[src/rtl/ddr5_bank_cmd_sequencer.sv]
// rtl/ddr5_bank_cmd_sequencer.sv - turns one request at a time into PRE/ACT/RD/WR
// (or PREA/REF for refresh) with open-page row tracking and tRP/tRCD/tCCD/tRFC spacing.
module ddr5_bank_cmd_sequencer #(
  parameter int N_BG   = 8,
  parameter int N_BANK = 4,
  parameter int T_RP   = 4,
  parameter int T_RCD  = 4,
  parameter int T_CCD  = 2,
  parameter int T_RFC  = 10,
  parameter int BG_W   = $clog2(N_BG),
  parameter int BK_W   = $clog2(N_BANK)
) (
  input  logic            clk_i,
  input  logic            rst_i,
  input  logic            req_valid_i,
  output logic            req_ready_o,
  input  logic [1:0]      req_op_i,
  input  logic [15:0]     req_row_i,
  input  logic [9:0]      req_col_i,
  input  logic [BG_W-1:0] req_bg_i,
  input  logic [BK_W-1:0] req_bank_i,
  input  logic            ref_req_i,
  output logic            ref_ack_o,
  output logic            cmd_valid_o,
  output logic [2:0]      cmd_type_o,
  output logic [BG_W-1:0] cmd_bg_o,
  output logic [BK_W-1:0] cmd_bank_o,
  output logic [15:0]     cmd_row_o,
  output logic [9:0]      cmd_col_o,
  output logic            req_done_o
);

  localparam int NB    = N_BG * N_BANK;
  localparam int BIX_W = $clog2(NB);
  localparam int T_M1  = (T_RP > T_RCD) ? T_RP : T_RCD;
  localparam int T_M2  = (T_CCD > T_RFC) ? T_CCD : T_RFC;
  localparam int T_MAX = (T_M1 > T_M2) ? T_M1 : T_M2;
  localparam int TW    = $clog2(T_MAX) + 1;

  localparam logic [2:0] C_NOP = 3'd0, C_ACT = 3'd1, C_RD = 3'd2, C_WR = 3'd3,
                         C_PRE = 3'd4, C_PREA = 3'd5, C_REF = 3'd6;

  typedef enum logic [3:0] {
    S_IDLE, S_CHECK, S_PRE, S_WAIT_RP, S_ACT, S_WAIT_RCD,
    S_COL, S_WAIT_CCD, S_PREA, S_WAIT_RPA, S_REF, S_WAIT_RFC
  } state_t;

  state_t          state_q, state_d;
  logic [TW-1:0]   timer_q, timer_d;
  logic [NB-1:0]   open_q;
  logic [15:0]     row_tbl_q [NB];

  logic [1:0]      lat_op_q;
  logic [15:0]     lat_row_q;
  logic [9:0]      lat_col_q;
  logic [BG_W-1:0] lat_bg_q;
  logic [BK_W-1:0] lat_bank_q;
  logic [BIX_W-1:0] bidx;

  logic            ready_q, ready_d;
  logic            cmd_valid_q, cmd_valid_d;
  logic [2:0]      cmd_type_q, cmd_type_d;
  logic [BG_W-1:0] cmd_bg_q, cmd_bg_d;
  logic [BK_W-1:0] cmd_bank_q, cmd_bank_d;
  logic [15:0]     cmd_row_q, cmd_row_d;
  logic [9:0]      cmd_col_q, cmd_col_d;
  logic            done_q, done_d;
  logic            ack_q, ack_d;
  logic            accept;

  assign bidx        = BIX_W'(lat_bg_q) * BIX_W'(N_BANK) + BIX_W'(lat_bank_q);
  // Refresh gates the handshake immediately so a pending request cannot slip in ahead of it.
  assign req_ready_o = ready_q & ~ref_req_i;
  assign accept      = req_valid_i & req_ready_o;

  always_comb begin
    state_d = state_q;
    timer_d = timer_q;
    unique case (state_q)
      S_IDLE: begin
        if (ref_req_i)   state_d = (|open_q) ? S_PREA : S_REF;
        else if (accept) state_d = S_CHECK;
      end
      S_CHECK: begin
        if (open_q[bidx]) state_d = (row_tbl_q[bidx] == lat_row_q) ? S_COL : S_PRE;
        else              state_d = S_ACT;
      end
      S_PRE: begin
        if (T_RP > 1) begin state_d = S_WAIT_RP; timer_d = TW'(T_RP - 1); end
        else state_d = S_ACT;
      end
      S_ACT: begin
        if (T_RCD > 1) begin state_d = S_WAIT_RCD; timer_d = TW'(T_RCD - 1); end
        else state_d = S_COL;
      end
      S_COL: begin
        if (T_CCD > 1) begin state_d = S_WAIT_CCD; timer_d = TW'(T_CCD - 1); end
        else state_d = S_IDLE;
      end
      S_PREA: begin
        if (T_RP > 1) begin state_d = S_WAIT_RPA; timer_d = TW'(T_RP - 1); end
        else state_d = S_REF;
      end
      S_REF: begin
        if (T_RFC > 1) begin state_d = S_WAIT_RFC; timer_d = TW'(T_RFC - 1); end
        else state_d = S_IDLE;
      end
      S_WAIT_RP, S_WAIT_RCD, S_WAIT_CCD, S_WAIT_RPA, S_WAIT_RFC: begin
        if (timer_q <= TW'(1)) begin
          unique case (state_q)
            S_WAIT_RP:  state_d = S_ACT;
            S_WAIT_RCD: state_d = S_COL;
            S_WAIT_RPA: state_d = S_REF;
            default:    state_d = S_IDLE;
          endcase
        end else begin
          timer_d = timer_q - TW'(1);
        end
      end
      default: state_d = S_IDLE;
    endcase
  end

  // Outputs are registered from the state being entered, so each command appears in its own state's cycle.
  always_comb begin
    ready_d     = 1'b0;
    cmd_valid_d = 1'b0;
    cmd_type_d  = C_NOP;
    cmd_bg_d    = '0;
    cmd_bank_d  = '0;
    cmd_row_d   = '0;
    cmd_col_d   = '0;
    done_d      = 1'b0;
    ack_d       = 1'b0;
    unique case (state_d)
      S_IDLE: ready_d = 1'b1;
      S_PRE: begin
        cmd_valid_d = 1'b1; cmd_type_d = C_PRE;
        cmd_bg_d = lat_bg_q; cmd_bank_d = lat_bank_q;
      end
      S_ACT: begin
        cmd_valid_d = 1'b1; cmd_type_d = C_ACT;
        cmd_bg_d = lat_bg_q; cmd_bank_d = lat_bank_q; cmd_row_d = lat_row_q;
      end
      S_COL: begin
        cmd_valid_d = 1'b1; cmd_type_d = (lat_op_q == 2'd1) ? C_WR : C_RD;
        cmd_bg_d = lat_bg_q; cmd_bank_d = lat_bank_q; cmd_col_d = lat_col_q;
        done_d = 1'b1;
      end
      S_PREA: begin cmd_valid_d = 1'b1; cmd_type_d = C_PREA; end
      S_REF:  begin cmd_valid_d = 1'b1; cmd_type_d = C_REF; ack_d = 1'b1; end
      default: ;
    endcase
  end

  always_ff @(posedge clk_i) begin
    if (rst_i) begin
      state_q     <= S_IDLE;
      timer_q     <= '0;
      open_q      <= '0;
      lat_op_q    <= '0;
      lat_row_q   <= '0;
      lat_col_q   <= '0;
      lat_bg_q    <= '0;
      lat_bank_q  <= '0;
      ready_q     <= 1'b1;
      cmd_valid_q <= 1'b0;
      cmd_type_q  <= C_NOP;
      cmd_bg_q    <= '0;
      cmd_bank_q  <= '0;
      cmd_row_q   <= '0;
      cmd_col_q   <= '0;
      done_q      <= 1'b0;
      ack_q       <= 1'b0;
    end else begin
      state_q     <= state_d;
      timer_q     <= timer_d;
      ready_q     <= ready_d;
      cmd_valid_q <= cmd_valid_d;
      cmd_type_q  <= cmd_type_d;
      cmd_bg_q    <= cmd_bg_d;
      cmd_bank_q  <= cmd_bank_d;
      cmd_row_q   <= cmd_row_d;
      cmd_col_q   <= cmd_col_d;
      done_q      <= done_d;
      ack_q       <= ack_d;
      if (state_q == S_IDLE && state_d == S_CHECK) begin
        lat_op_q   <= req_op_i;
        lat_row_q  <= req_row_i;
        lat_col_q  <= req_col_i;
        lat_bg_q   <= req_bg_i;
        lat_bank_q <= req_bank_i;
      end
      if (state_d == S_PRE)  open_q[bidx] <= 1'b0;
      if (state_d == S_ACT)  open_q[bidx] <= 1'b1;
      if (state_d == S_PREA) open_q       <= '0;
    end
  end

  // Row contents only matter while the open bit is set, so the table needs no reset.
  always_ff @(posedge clk_i) begin
    if (!rst_i && state_d == S_ACT) row_tbl_q[bidx] <= lat_row_q;
  end

  assign cmd_valid_o = cmd_valid_q;
  assign cmd_type_o  = cmd_type_q;
  assign cmd_bg_o    = cmd_bg_q;
  assign cmd_bank_o  = cmd_bank_q;
  assign cmd_row_o   = cmd_row_q;
  assign cmd_col_o   = cmd_col_q;
  assign req_done_o  = done_q;
  assign ref_ack_o   = ack_q;

endmodule
[config.mk]
export PLATFORM = ihp-sg13g2
export DESIGN_NAME = ddr5_bank_cmd_sequencer
export DESIGN_NICKNAME = d
export VERILOG_FILES = /design/src/rtl/ddr5_bank_cmd_sequencer.sv
export SDC_FILE = /design/constraint.sdc
export NUM_CORES = 1
export LEC_CHECK = 0
export BUFFER_PORTS_ARGS = -buffer_cell sg13g2_buf_2
export CAP_MARGIN = 10
export CORE_ASPECT_RATIO = 1.2
export CORE_MARGIN = 22
export CORE_UTILIZATION = 30
export DETAILED_ROUTE_END_ITERATION = 16
export SYNTH_ARGS = -nofsm -noshare
export SYNTH_HDL_FRONTEND = slang
export SYNTH_SLANG_ARGS = --single-unit
export TNS_END_PERCENT = 1
[constraint.sdc]
create_clock -name clk_i -period 2.05 [get_ports clk_i]
set_clock_uncertainty 0.15 [all_clocks]
set_input_delay 0.205 -clock clk_i [delete_from_list [all_inputs] [get_ports clk_i]]
set_output_delay 0.205 -clock clk_i [all_outputs]
set_load 0.01 [all_outputs]
**Yosys cells after proc, flatten, opt, wreduce, memory -nomap -nowiden**

Memories as Yosys holds them, arrays and structs flattened.
Cells that the tools add are included.

- Shifts and indexed selects: 0
- $lt $le $gt $ge: 3
- Mux-type cells: 25
- $mul: 0
- Eq/ne operators: 20
- Bitwise logic cells: 9
- Reductions and logical operators: 17
- Divide/modulo/power cells: 0
- $add $sub $neg: 2

Operator list:

| cell | count |
|---|---|
| two-way mux 32 bit | 3 |
| AND 32 bit | 1 |
| inverter 32 bit | 1 |
| bitwise OR 32 bit | 1 |
| one-hot mux 4 bit (8 select lines) | 1 |
| OR reduction 32 bit | 1 |
| == test 4 x 3 -> 1 bit (second input constant) | 6 |
| == test 4 bit (second input constant) | 6 |
| one-hot mux 5 bit (4 select lines) | 1 |
| == test 16 bit | 1 |
| one-hot mux 3 bit (5 select lines) | 1 |
| == test 4 x 2 -> 1 bit (second input constant) | 3 |
| two-way mux 4 bit | 3 |
| one-hot mux 4 bit (3 select lines) | 1 |
| OR reduction 5 bit | 2 |
| two-way mux 1 bit | 9 |
| == test 4 x 1 -> 1 bit (second input constant) | 2 |
| zero test 4 bit | 2 |
| OR reduction 2 bit | 4 |
| < comparator 5 x 6 -> 1 bit (second input constant) | 1 |
| two-way mux 3 bit | 2 |
| OR reduction 3 bit | 2 |
| adder 5 x 2 -> 5 bit | 1 |
| binary-select mux 1 bit (select 5 bit) | 1 |
| 14 further kinds | 20 |

- Memories kept: 1
- Output and inout port bits: 38
- Bits in read-only memories: 0
- Memory bits (writable): 512
- Latch bits: 0
- Bits in registers: 112
- Input bits: 37

Memories:

| name | words | width | read ports | clocked after Yosys merged registers in | write ports | RTL line | source |
|---|---|---|---|---|---|---|---|
| row_tbl_q | 32 | 16 | 1 | 0 | 1 | 51 | `logic [15:0] row_tbl_q [NB];` |

**Depth between registers and ports, before layout**

Gate-level depths: netlist (run 1).

- Depth in word-level cells: 11
- Gate-level depth with buffers: 17
- Mapped depth without buffers: 9

**Worst setup path after synthesis (run 1)**

OpenSTA, ideal clock, no wires.

- Path type: flip-flop to flip-flop
- From: reg lat_bank_q[0]
- To: reg cmd_col_q[1], in the netlist cmd_col_o[1]
- Cell stages (with the launch flop): 16
- Period minus slack after synthesis: 2.071 ns
- Library setup time: 0.130 ns
- Setup slack: -0.021 ns
- Arrival time: 1.791 ns
- Buffers on the path: 6
- Cell sequence: dfrbpq_1 -> buf_8 -> buf_16 -> buf_16 -> buf_8 -> mux2_1 -> nand3_1 -> nand4_1 -> nor4_1 -> xor2_1 -> nand4_1 -> nor4_2 -> buf_4 -> a21oi_2 -> buf_8 -> nor3_2

- Cells in the longest elaborated chain, start to end: 9
- Elaborated cells between the ends (all ways): 11

RTL lines:

| item | RTL line | source |
|---|---|---|
| from (decl) | 57 | `logic [BK_W-1:0] lat_bank_q;` |
| from (signal assigned) | 192 | `lat_bank_q <= req_bank_i;` |
| adder 5 x 2 -> 5 bit * | 71 | `assign bidx = BIX_W'(lat_bg_q) * BIX_W'(N_BANK) + BIX_W'(lat_bank_q);` |
| memory (32 x 16 bit) | n/a |  |
| == test 16 bit | 85 | `if (open_q[bidx]) state_d = (row_tbl_q[bidx] == lat_row_q) ? S_COL : S_PRE;` |
| two-way mux 3 bit | 85 |  |
| two-way mux 3 bit * | 85 |  |
| one-hot mux 4 bit (8 select lines) * | 79 | `unique case (state_q)` |
| == test 4 x 3 -> 1 bit * | 135 | `unique case (state_d)` |
| inverter 1 bit (no source line) * | n/a |  |
| OR reduction 2 bit (no source line) * | n/a |  |
| to (signal assigned) | 184 | `cmd_col_q <= cmd_col_d;` |
| to (decl) | 66 | `logic [9:0] cmd_col_q, cmd_col_d;` |

Every way passes the cells marked *; elsewhere a longest branch is shown, timed or not. The select of a mux whose other input is x is not followed.
A chain may end at the register's enable or synchronous reset.

**Worst setup path after layout (run 1)**

- From: reg lat_bg_q[1]
- To: reg open_q[22]

- Cells in the longest elaborated chain, start to end: 11
- Elaborated cells between the ends (all ways): 23

RTL lines:

| item | RTL line | source |
|---|---|---|
| from (decl) | 56 | `logic [BG_W-1:0] lat_bg_q;` |
| from (signal assigned) | 191 | `lat_bg_q <= req_bg_i;` |
| adder 5 x 2 -> 5 bit * | 71 |  |
| memory (32 x 16 bit) (tied with other cells) | n/a |  |
| == test 16 bit / logical AND 1 bit (equally long branches) | 85, 194, 195 |  |
| two-way mux 3 bit / two-way mux 1 bit (equally long branches) | 85, 194, 195 |  |
| two-way mux 3 bit / demux 1 bit (select 5 bit) (equally long branches) | 85, 194, 195 |  |
| one-hot mux 4 bit (8 select lines) / inverter 32 bit (equally long branches) | n/a |  |
| == test 4 x 2 -> 1 bit / AND 32 bit (equally long branches) | n/a |  |
| two-way mux 32 bit | 194 | `if (state_d == S_PRE) open_q[bidx] <= 1'b0;` |
| two-way mux 32 bit | 157 | `if (rst_i) begin` |
| bitwise OR 32 bit (no source line) | n/a |  |
| two-way mux 32 bit | 195 | `if (state_d == S_ACT) open_q[bidx] <= 1'b1;` |
| to (signal, indexed assignment) | 194 |  |
| to (signal, indexed assignment) | 195 |  |
| to (signal assigned) | 196 | `if (state_d == S_PREA) open_q <= '0;` |
| to (decl) | 50 | `logic [NB-1:0] open_q;` |

Marks and branches as above.

==> results of run 1 <==
-- where the power goes --
group	switching, uW	total [uW]	internal (uW)
clock network	3690	10600	6870
logic	2420	4550	2120
registers	145	17100	16900
-- flip-flops by register name (all words and copies together) (netlist names) --
signal / count
lat_col_q: 10
cmd_row_o: 16
lat_bg_q: 3
state_q: 4
cmd_bank_o: 2
open_q: 32
cmd_type_o: 3
cmd_valid_o: 1
ready_q: 1
row_tbl_q: 512
timer_q: 5
lat_bank_q: 2
cmd_col_o: 10
ref_ack_o: 1
lat_op_q: 2
req_done_o: 1
cmd_bg_o: 3
lat_row_q: 16
-- worst max-delay path, cell delays in order, from the launching register on --
cell,delay [ns]
dfrbpq_2,0.24
nor2_1,0.07
buf_8,0.11
buf_4,0.13
buf_4,0.11
nand3_1,0.04
nand4_1,0.14
nor4_2,0.23
xor2_1,0.31
nand4_1,0.34
buf_2,0.18
nor4_2,0.14
buf_8,0.14
buf_16,0.08
buf_8,0.07
nor4_1,0.04
o21ai_1,0.10
-- worst min-delay path by stage --
stage,startpoint,end,slack [ns],cells past startpoint
finish,lat_col_q[9],cmd_col_o[9],0.12,2
global route,lat_col_q[3],cmd_col_o[3],0.12,2
CTS,req_valid_i,lat_col_q[9],0.11,5
detailed placement,lat_col_q[9],cmd_col_o[9],0.12,2
global placement,lat_col_q[0],cmd_col_o[0],0.11,2
floorplan,lat_col_q[0],cmd_col_o[0],0.10,2
-- layer usage --
metal | global-route usage | up-vias | wire [um]
Metal1 | - | 11243 | -
Metal2 | 0.176 | 10134 | 66600
Metal3 | 0.117 | 448 | 55800
Metal4 | 0.00119 | 4 | 3260
Metal5 | 0 | - | 39
-- area by class of cell --
cell class                      instances  area (um2)  share of cell area
Sequential cell                       624       30600               0.429
Multi-Input combinational cell       1528       21400               0.300
Timing Repair Buffer                  889       10400               0.145
Inverter                               13        70.8            0.000992
Clock buffer                           97        4400              0.0617
Tie cell                              624        4530              0.0635
-- cells in the final DEF, fill, tap and decap left out, drive strengths merged --
cell type      n
a21o           3
a21oi         45
a221oi         2
a22oi         12
and2          31
and3           2
and4           3
buf          952
dfrbpq       624
dlygate4sd3   34
inv           13
mux2         769
mux4           8
nand2        165
nand2b        12
nand3        241
nand3b         2
nand4         70
nor2          26
nor2b         13
nor3          15
nor4          54
o21ai         32
or2            3
tiehi        624
xnor2          1
xor2          19
-- metrics by stage --
stage	setup slack (ns)	cells	total power [uW]	cell area (um2)
detailed placement	-1.02	3633	21600	66000
global placement	-0.979	3633	21600	66000
global route	-0.880	3775	33100	71400
finish	-0.710	3775	32200	71400
CTS	-0.794	3771	32300	71300
floorplan	-0.0109	3066	20000	60200
-- kinds of logic after synthesis --
group,count (synthesis),share of synthesized area
compound gates,94,0.0162
xor+xnor,20,0.00522
buf+inv,290,0.0685
flops,624,0.549
mux,777,0.256
other cells,1,0.000130
simple gates,637,0.104
-- timing repair --
| item | in CTS | in global routing |
|---|---|---|
| gates cloned | 0 | 0 |
| hold endpoints to repair | 37 | 0 |
| resized for setup | 40 | 10 |
| hold buffers | 34 | 0 |
| pin swaps | 9 | 14 |
| endpoints found under the setup margin | 575 | 578 |
| setup buffers | 7 | 5 |
==> summary.md, run 1 <==
| Metric | Value |
|---|---|
| Status | finished, violations left |
| Failing checks | fanout limit, setup timing |
| CTS tree | done |
| CP max FO | 8 |
| Number of max-cap violations | 0 |
| Worst VDD drop | 23.9 mV |
| Root buf cell | buf_16 |
| Synth Cell Area | 55600 um2 |
| Largest net degree at the start of global routing | 17 |
| Initial antenna violation count | 1 |
| Cell accounting for the most synthesized area | dfrbpq_1 |
| Clock sinks | 624 |
| GPL Wtd Cong | 0.490 |
| NumNets Final | 3812 |
| Worst Path Required | 2.11 ns |
| Routed length per instance | 33.3 um |
| Hold WS | 0.119 ns |
| Crit path to | open_q[22] |
| #FFs+latches synth | 624 |
| R2r startpoint | lat_bg_q[1] |
| Via Count | 21829 |
| Pins over their fanout limit | 1 |
| Router iterations before antenna repair | 5 |
| Top Ports | 75 |
| Final worst slack | -0.710 ns |
| Iteration-0 DRC Markers | 1113 |
| Post-DRT Antenna Nets | 0 |
| R2r worst-path depth | 16 |
| Fin util | 0.388 |
| P&R area growth vs syn | 28.3% |
| RSZ-0062 raised after global routing | yes |
| R2r endpoint | open_q[22] |
| Final Slew Violations | 0 |
| GRT Overall Usage | 0.0720 |
| Top cell type's share of synthesized area | 0.549 |
| Rows | 124 |
| Worst setup SP type | flip-flop |
| First-pass GRT wire length | 182000 um |
| H-tree Lvls | 4 |
| Crit. End Element | flip-flop |
| Routed WL | 126000 um |
| Detail Placement HPWL | 96300 um |
| Register area share after synthesis | 0.549 |
| Port bufs | 74 |
| Top post-synthesis cells by area | dfrbpq_1, mux2_1, nand3_1 |
| Pwr/cell area | 451 nW/um2 |
| Clock period minus final worst setup slack | 2.76 ns |
| Main synth FF type | dfrbpq_1 |
| N_taps | 0 |
| Die outline area | 225000 um2 |
| Relative slew slack | 0.843 |
| Worst min-delay path class | reg2reg |
| DRC violations left | 0 |
| Final setup fails | 575 |
| CP Launch Point | lat_bg_q[1] |
| Synth cell count leaders | mux2_1, dfrbpq_1, nand3_1, nand2_1, buf_1 |
| Vias per cell | 5.78 |
| Clock buffer count from CTS | 95 |
| Synth cell types | 35 |
| Leakage | 7.55 uW |
| Layout filler cell count | 11053 |
| GRT overflow | 0 |
| Most common cell in the netlist | mux2_1 |
| Number of global-route vias before repair | 22926 |
| Ant. Diodes | 0 |
| Worst Tran Pin Value | 0.393 ns |
| Period utilization | 1.35 |
| Crit path DAT | 2.82 ns |
| Gate Count Post-Synth | 2443 |
| Clock-pin slew of the registers on the worst-case setup and hold paths | 0.03 ns |
| Longest Clk Path Bufs | 3 |
| R2R setup slack | -0.71 ns |
| Initial Utilization | 0.302 |
| Share of layout cells above drive strength 1 | 0.133 |
| Fmax | 0.362 GHz |
| Final Hold Vio Count | 0 |
| Core Region | 184000 um2 |
| YS warnings | 1 |
| Avg Inst Size Synth | 22.8 um2 |
| Die Ht | 516 um |
| DIE WIDTH | 437 um |
| Critical path class | reg2reg |
| Worst skew pair latency | 0.35 ns |
| Fin Setup TNS | -186.99 ns |
(Power assumes the default switching activity.)
==> inputs of run 2 (changes only) <==
==> constraint.sdc (replaced) <==
create_clock -name clk_i -period 2.05 [get_ports clk_i]
set_clock_uncertainty 0.15 [all_clocks]
set_input_delay 0.1025 -clock clk_i [delete_from_list [all_inputs] [get_ports clk_i]]
set_output_delay 0.1025 -clock clk_i [all_outputs]
set_load 0.01 [all_outputs]
==> run 2 against run 1 <==
Compared with the run above:
- the flow still finishes with violations (fanout limit, setup timing)
- non-clock buffer count up 2
- register-to-register slack got worse by 0.08 ns
- core utilization up 0.060 points
- power is 1.4% higher
- clock power about the same
- sequential share of layout area fell by 0.066 points
- design area increased by 0.16%
- highest routed layer unchanged
- setup slack got worse by 0.079 ns
- critical path type unchanged
- global-route usage about the same
- largest power group unchanged
==> summary.md, run 2 (same netlist as run 1, synthesis figures left out) <==
| Metric | Value |
|---|---|
| WHS Path Cells | 2 |
| Clock-pin slew of the registers on the worst-case setup and hold paths | 0.03 ns |
| Final Non-Filler Cells | 3777 |
| P&R area growth vs syn | 28.5% |
| Worst min-delay path class | reg2reg |
| GPL Wtd Cong | 0.491 |
| Largest register by flop count | row_tbl_q |
| Placed cell count | 3632 |
| Regs by FF count | row_tbl_q (512), open_q (32) |
| Root buf cell | buf_16 |
| Worst Tran Pin Value | 0.388 ns |
| Clock buffer count from CTS | 95 |
| Ant. Diodes | 0 |
| Slowest cell on the critical path | nand4_1 |
| Worst skew pair latency | 0.35 ns |
| Port bufs | 74 |
| Failing checks | fanout limit, setup timing |
| DRC violations left | 0 |
| Family with the most delay on the worst path | simple AND/OR/NAND/NOR gates |
| Iteration-0 DRC Markers | 1266 |
| Final Hold Vio Count | 0 |
| R2r worst-path depth | 17 |
| Routed WL | 126000 um |
| DIE WIDTH | 437 um |
| Pre-CTS setup slack | -1.03 ns |
| Router iterations before antenna repair | 5 |
| Clock period minus final worst setup slack | 2.84 ns |
| Routed length per instance | 33.4 um |
| Period utilization | 1.38 |
| Commonest cells after routing, fill and taps aside | mux2_1, tiehi, dfrbpq_1 |
| Critical-path cell list | buf_8 -> buf_16 -> buf_8 -> buf_8 -> mux2_1 -> nand3_1 -> nand4_1 -> nor4_2 -> xor2_1 -> nand4_1 -> buf_2 -> nor4_2 -> buf_8 -> buf_16 -> buf_8 -> nor4_1 -> o21ai_1 |
| Rows | 124 |
| Final Cell Area | 71500 um2 |
| Post-Place Cell Area | 66000 um2 |
| H-tree Lvls | 4 |
| Pins over their fanout limit | 1 |
| Fmax | 0.352 GHz |
| Initial antenna violation count | 1 |
| N_taps | 0 |
| Initial Utilization | 0.302 |
| Via Count | 22001 |
| Share of layout cells above drive strength 1 | 0.134 |
| Die Ht | 516 um |
| Top Ports | 75 |
| Vias per cell | 5.82 |
| Most common cell after layout, fill and taps aside | mux2_1 |
| CTS tree | done |
| Worst setup SP type | flip-flop |
| Crit. End Element | flip-flop |
| Post-DRT Antenna Nets | 0 |
| Longest Clk Path Bufs | 3 |
| Final Slew Violations | 0 |
| First-pass GRT wire length | 183000 um |
| GRT overflow | 0 |
| NumNets Final | 3814 |
| GRT Overall Usage | 0.0724 |
| Status | finished, violations left |
| Detail Placement HPWL | 96600 um |
| Die outline area | 225000 um2 |
| Final setup fails | 575 |
| Layout filler cell count | 11017 |
| Core Region | 184000 um2 |
| Number of global-route vias before repair | 23129 |
| Buf+Inv Stages, Crit Path | 8 |
| Critical path class | reg2reg |
| Worst VDD drop | 9.39 mV |
| Critical path depth in cells | 17 |
| Largest net degree at the start of global routing | 17 |
| Pwr/cell area | 457 nW/um2 |
| Relative slew slack | 0.845 |
| CP max FO | 8 |
| Max incr delay on CP | 0.38 ns |
| Number of max-cap violations | 0 |
| Crit path DAT | 2.90 ns |
| RSZ-0062 raised after global routing | yes |
| Final worst slack | -0.789 ns |
| Clock sinks | 624 |
| Leakage | 7.55 uW |
| CP most frequent cell | buf_8 |
| Worst Path Required | 2.11 ns |
| Max FFs per register | 512 |
-- run 2: cell types whose count changed in the layout (fill, tap and decap cells not counted), sizes merged --
cell,before,now
buf,952,953
dlygate4sd3,34,35
-- run 2: through the flow --
step	power [uW]	hold slack (ns)	utilization	setup TNS [ns]
after floorplan	20000	0.0583	-	-0.0873
after global placement	21600	0.110	0.359	-226.27
after detailed placement	21600	0.114	0.359	-247.15
after CTS	32600	0.0724	0.388	-195.44
after global routing	33500	0.0665	0.388	-279.47
final	32700	0.120	0.388	-194.92
-- run 2: report_power, final --
group,internal [uW],switching (uW)
logic,2480,2510
clock network,6870,3700
registers,16900,145
-- run 2: what timing repair did --
| action | in CTS | in global routing |
|---|---|---|
| hold endpoints to repair | 47 | 0 |
| resized for setup | 48 | 10 |
| setup buffers | 7 | 7 |
| endpoints found under the setup margin | 575 | 578 |
| pin swaps | 10 | 16 |
| hold buffers | 35 | 0 |
-- run 2: routing by layer --
layer | track usage | vias to the layer above | wire (um)
Metal1 | - | 11266 | -
Metal2 | 0.179 | 10225 | 66900
Metal3 | 0.116 | 508 | 55800
Metal4 | 0.000723 | 2 | 3550
Metal5 | 0 | - | 9
-- run 2: final cells by class --
class / instances / area (um2) / area share
inverters: 13 / 70.8 / 0.000990
flip-flops and latches: 624 / 30600 / 0.428
clock buffers: 97 / 4400 / 0.0616
multi-input cells: 1528 / 21400 / 0.300
tie cells: 624 / 4530 / 0.0634
repair buffers: 891 / 10500 / 0.146
-- run 2: path summary, 6_finish.rpt --
check                              startpoint            to  slack [ns]
worst min register to register   lat_col_q[0]  cmd_col_o[0]        0.12
worst max-delay path            lat_bank_q[0]    open_q[19]       -0.79
worst max register to register  lat_bank_q[0]    open_q[19]       -0.79
worst min-delay path             lat_col_q[0]  cmd_col_o[0]        0.12
-- run 2: worst reg2reg max path: stages, from the launching register on --
cell and delay [ns]:
dfrbpq_2 0.19, buf_8 0.08, buf_16 0.07, buf_8 0.08, buf_8 0.08, mux2_1 0.15
nand3_1 0.05, nand4_1 0.15, nor4_2 0.23, xor2_1 0.31, nand4_1 0.38, buf_2 0.18
nor4_2 0.14, buf_8 0.14, buf_16 0.08, buf_8 0.07, nor4_1 0.03, o21ai_1 0.12
==> inputs of run 3 (changes only) <==
REMOVE_ABC_BUFFERS = 1   (was not set)
==> run 3 against run 2 <==
Compared with the run above:
- highest routed layer unchanged
- non-clock buffer count decreased by 52
- the run still ends with fanout limit, setup timing unresolved
- hold slack got worse by 0.039 ns
- combinational power shrank 3%
- setup slack improved by 0.17 ns
- via count decreased by 0.30%
==> summary.md, run 3 (same netlist as run 1, synthesis figures left out) <==
| Metric | Value |
|---|---|
| Via Count | 21935 |
| Pwr/cell area | 459 nW/um2 |
| Routed WL | 128000 um |
| Commonest cells after routing, fill and taps aside | mux2_1, tiehi, dfrbpq_1 |
| Clock-pin slew of the registers on the worst-case setup and hold paths | 0.03 ns |
| Relative slew slack | 0.830 |
| Fin util | 0.385 |
| CTS tree | done |
| Most common cell after layout, fill and taps aside | mux2_1 |
| Pins over their fanout limit | 1 |
| DRC violations left | 0 |
| Period utilization | 1.30 |
| Root buf cell | buf_16 |
| Top Ports | 75 |
| Core Region | 184000 um2 |
| Critical-path cell list | and2_1 -> buf_1 -> buf_1 -> nand3_1 -> nand4_1 -> nor4_2 -> xor2_1 -> nand4_1 -> buf_2 -> nor4_2 -> buf_8 -> buf_16 -> buf_16 -> nor4_1 -> o21ai_1 |
| Max FFs per register | 512 |
| Routed length per instance | 34.2 um |
| RSZ-0062 raised after global routing | yes |
| P&R area growth vs syn | 27.4% |
| Final worst slack | -0.622 ns |
| Initial antenna violation count | 0 |
| Leakage | 7.58 uW |
| Crit path DAT | 2.73 ns |
| GRT Overall Usage | 0.0730 |
| H-tree Lvls | 4 |
| Detail Placement HPWL | 97300 um |
| R2r endpoint | open_q[7] |
| Iteration-0 DRC Markers | 1145 |
| Critical path class | reg2reg |
| R2r startpoint | lat_bank_q[1] |
| Clock buffer count from CTS | 95 |
| Slowest cell on the critical path | nand4_1 |
| Rows | 124 |
| Longest Clk Path Bufs | 3 |
| Port bufs | 74 |
| First-pass GRT wire length | 185000 um |
| Clock period minus final worst setup slack | 2.67 ns |
| Initial Utilization | 0.302 |
| Worst VDD drop | 34.0 mV |
| Worst Tran Pin Value | 0.427 ns |
| Status | finished, violations left |
| Number of max-cap violations | 0 |
| Worst hold start | req_valid_i |
| Share of layout cells above drive strength 1 | 0.135 |
| GRT overflow | 0 |
| Vias per cell | 5.89 |
| NumNets Final | 3762 |
| Worst min-delay path class | in2reg |
| Failing checks | fanout limit, setup timing |
| Fmax | 0.374 GHz |
| CP Launch Point | lat_bank_q[1] |
| R2R setup slack | -0.62 ns |
| Router iterations before antenna repair | 4 |
| Largest register by flop count | row_tbl_q |
| Clock sinks | 624 |
| Worst setup SP type | flip-flop |
| Crit path to | open_q[7] |
| GPL Wtd Cong | 0.495 |
| Die outline area | 225000 um2 |
| Max incr delay on CP | 0.28 ns |
| Regs by FF count | row_tbl_q (512), open_q (32) |
| Number of global-route vias before repair | 22871 |
| Ant. Diodes | 0 |
| Post-DRT Antenna Nets | 0 |
| DIE WIDTH | 437 um |
| Final Hold Vio Count | 0 |
| CP max FO | 8 |
| Crit. End Element | flip-flop |
| N_taps | 0 |
| Worst Path Required | 2.11 ns |
| Die Ht | 516 um |
| Pre-CTS setup slack | -0.974 ns |
| Final Slew Violations | 0 |
| Largest net degree at the start of global routing | 17 |
| R2r worst-path depth | 15 |
| Worst skew pair latency | 0.35 ns |
| WHS Path Cells | 6 |
| Final setup fails | 575 |
run 3: cell count changes in the layout (fill, tap and decap cells not counted), moves of 3 or more:
cell | previous run | this run
buf_2 | 152 | 140
buf_1 | 494 | 445
dlygate4sd3_1 | 35 | 38
nor2b_1 | 9 | 12
buf_4 | 92 | 104
nand2_2 | 6 | 14
nor2b_2 | 4 | 1
buf_16 | 134 | 127
nand2_1 | 159 | 151
nor4_2 | 14 | 8
nor4_1 | 40 | 46
run 3: routing by layer:
layer,share of wire,track usage,wire length [um]
Metal4,0.033,0.00191,4190
Metal3,0.45,0.120,57700
Metal2,0.51,0.175,65600
Metal5,0.00024,0,31
run 3: through the flow:
| step | std cells | area [um2] | hold WS, ns | TNS (ns) | power (uW) |
|---|---|---|---|---|---|
| detailed placement | 3581 | 65100 | 0.117 | -383.21 | 21400 |
| CTS | 3723 | 70700 | 0.00130 | -198.65 | 32400 |
| global placement | 3581 | 65100 | 0.110 | -390.50 | 21400 |
| global route | 3725 | 70900 | 0.0341 | -292.60 | 33400 |
| finish | 3725 | 70900 | 0.0807 | -216.45 | 32500 |
| floorplan | 2789 | 56400 | 0.00522 | -2651.87 | 19600 |
run 3: report_power, final:
group	internal, uW	switching (uW)
Sequential	16900	154
Clock	6870	3700
Combinational	2430	2430
run 3: worst max-delay path, delay by kind of cell (launching register included):
kind | cells | cell delay, ns
compound gates | 1 | 0.10
xor+xnor | 1 | 0.23
buf+inv | 6 | 0.79
flops | 1 | 0.22
simple gates | 7 | 1.03
run 3: final cells by class:
type | count | area, um2
flip-flops and latches | 624 | 30600
clock buffers | 97 | 4400
tie cells | 624 | 4530
repair buffers | 839 | 9920
fillers | 11052 | 113000
inverters | 13 | 70.8
multi-input cells | 1528 | 21400
run 3: worst min-delay path by stage:
stage	to	slack [ns]
finish	cmd_type_o[0]	0.08
global route	cmd_type_o[0]	0.03
CTS	cmd_type_o[0]	0.001
detailed placement	cmd_col_o[9]	0.12
global placement	cmd_col_o[9]	0.11
floorplan	lat_bank_q[0]	0.005
run 3: what timing repair did:
action | in CTS | in global routing
endpoints found under the hold margin | 41 | 0
setup buffers | 7 | 2
hold buffers | 38 | 0
gates cloned | 0 | 0
endpoints found under the setup margin | 584 | 586
gates resized for setup | 87 | 19
pin swaps | 21 | 16
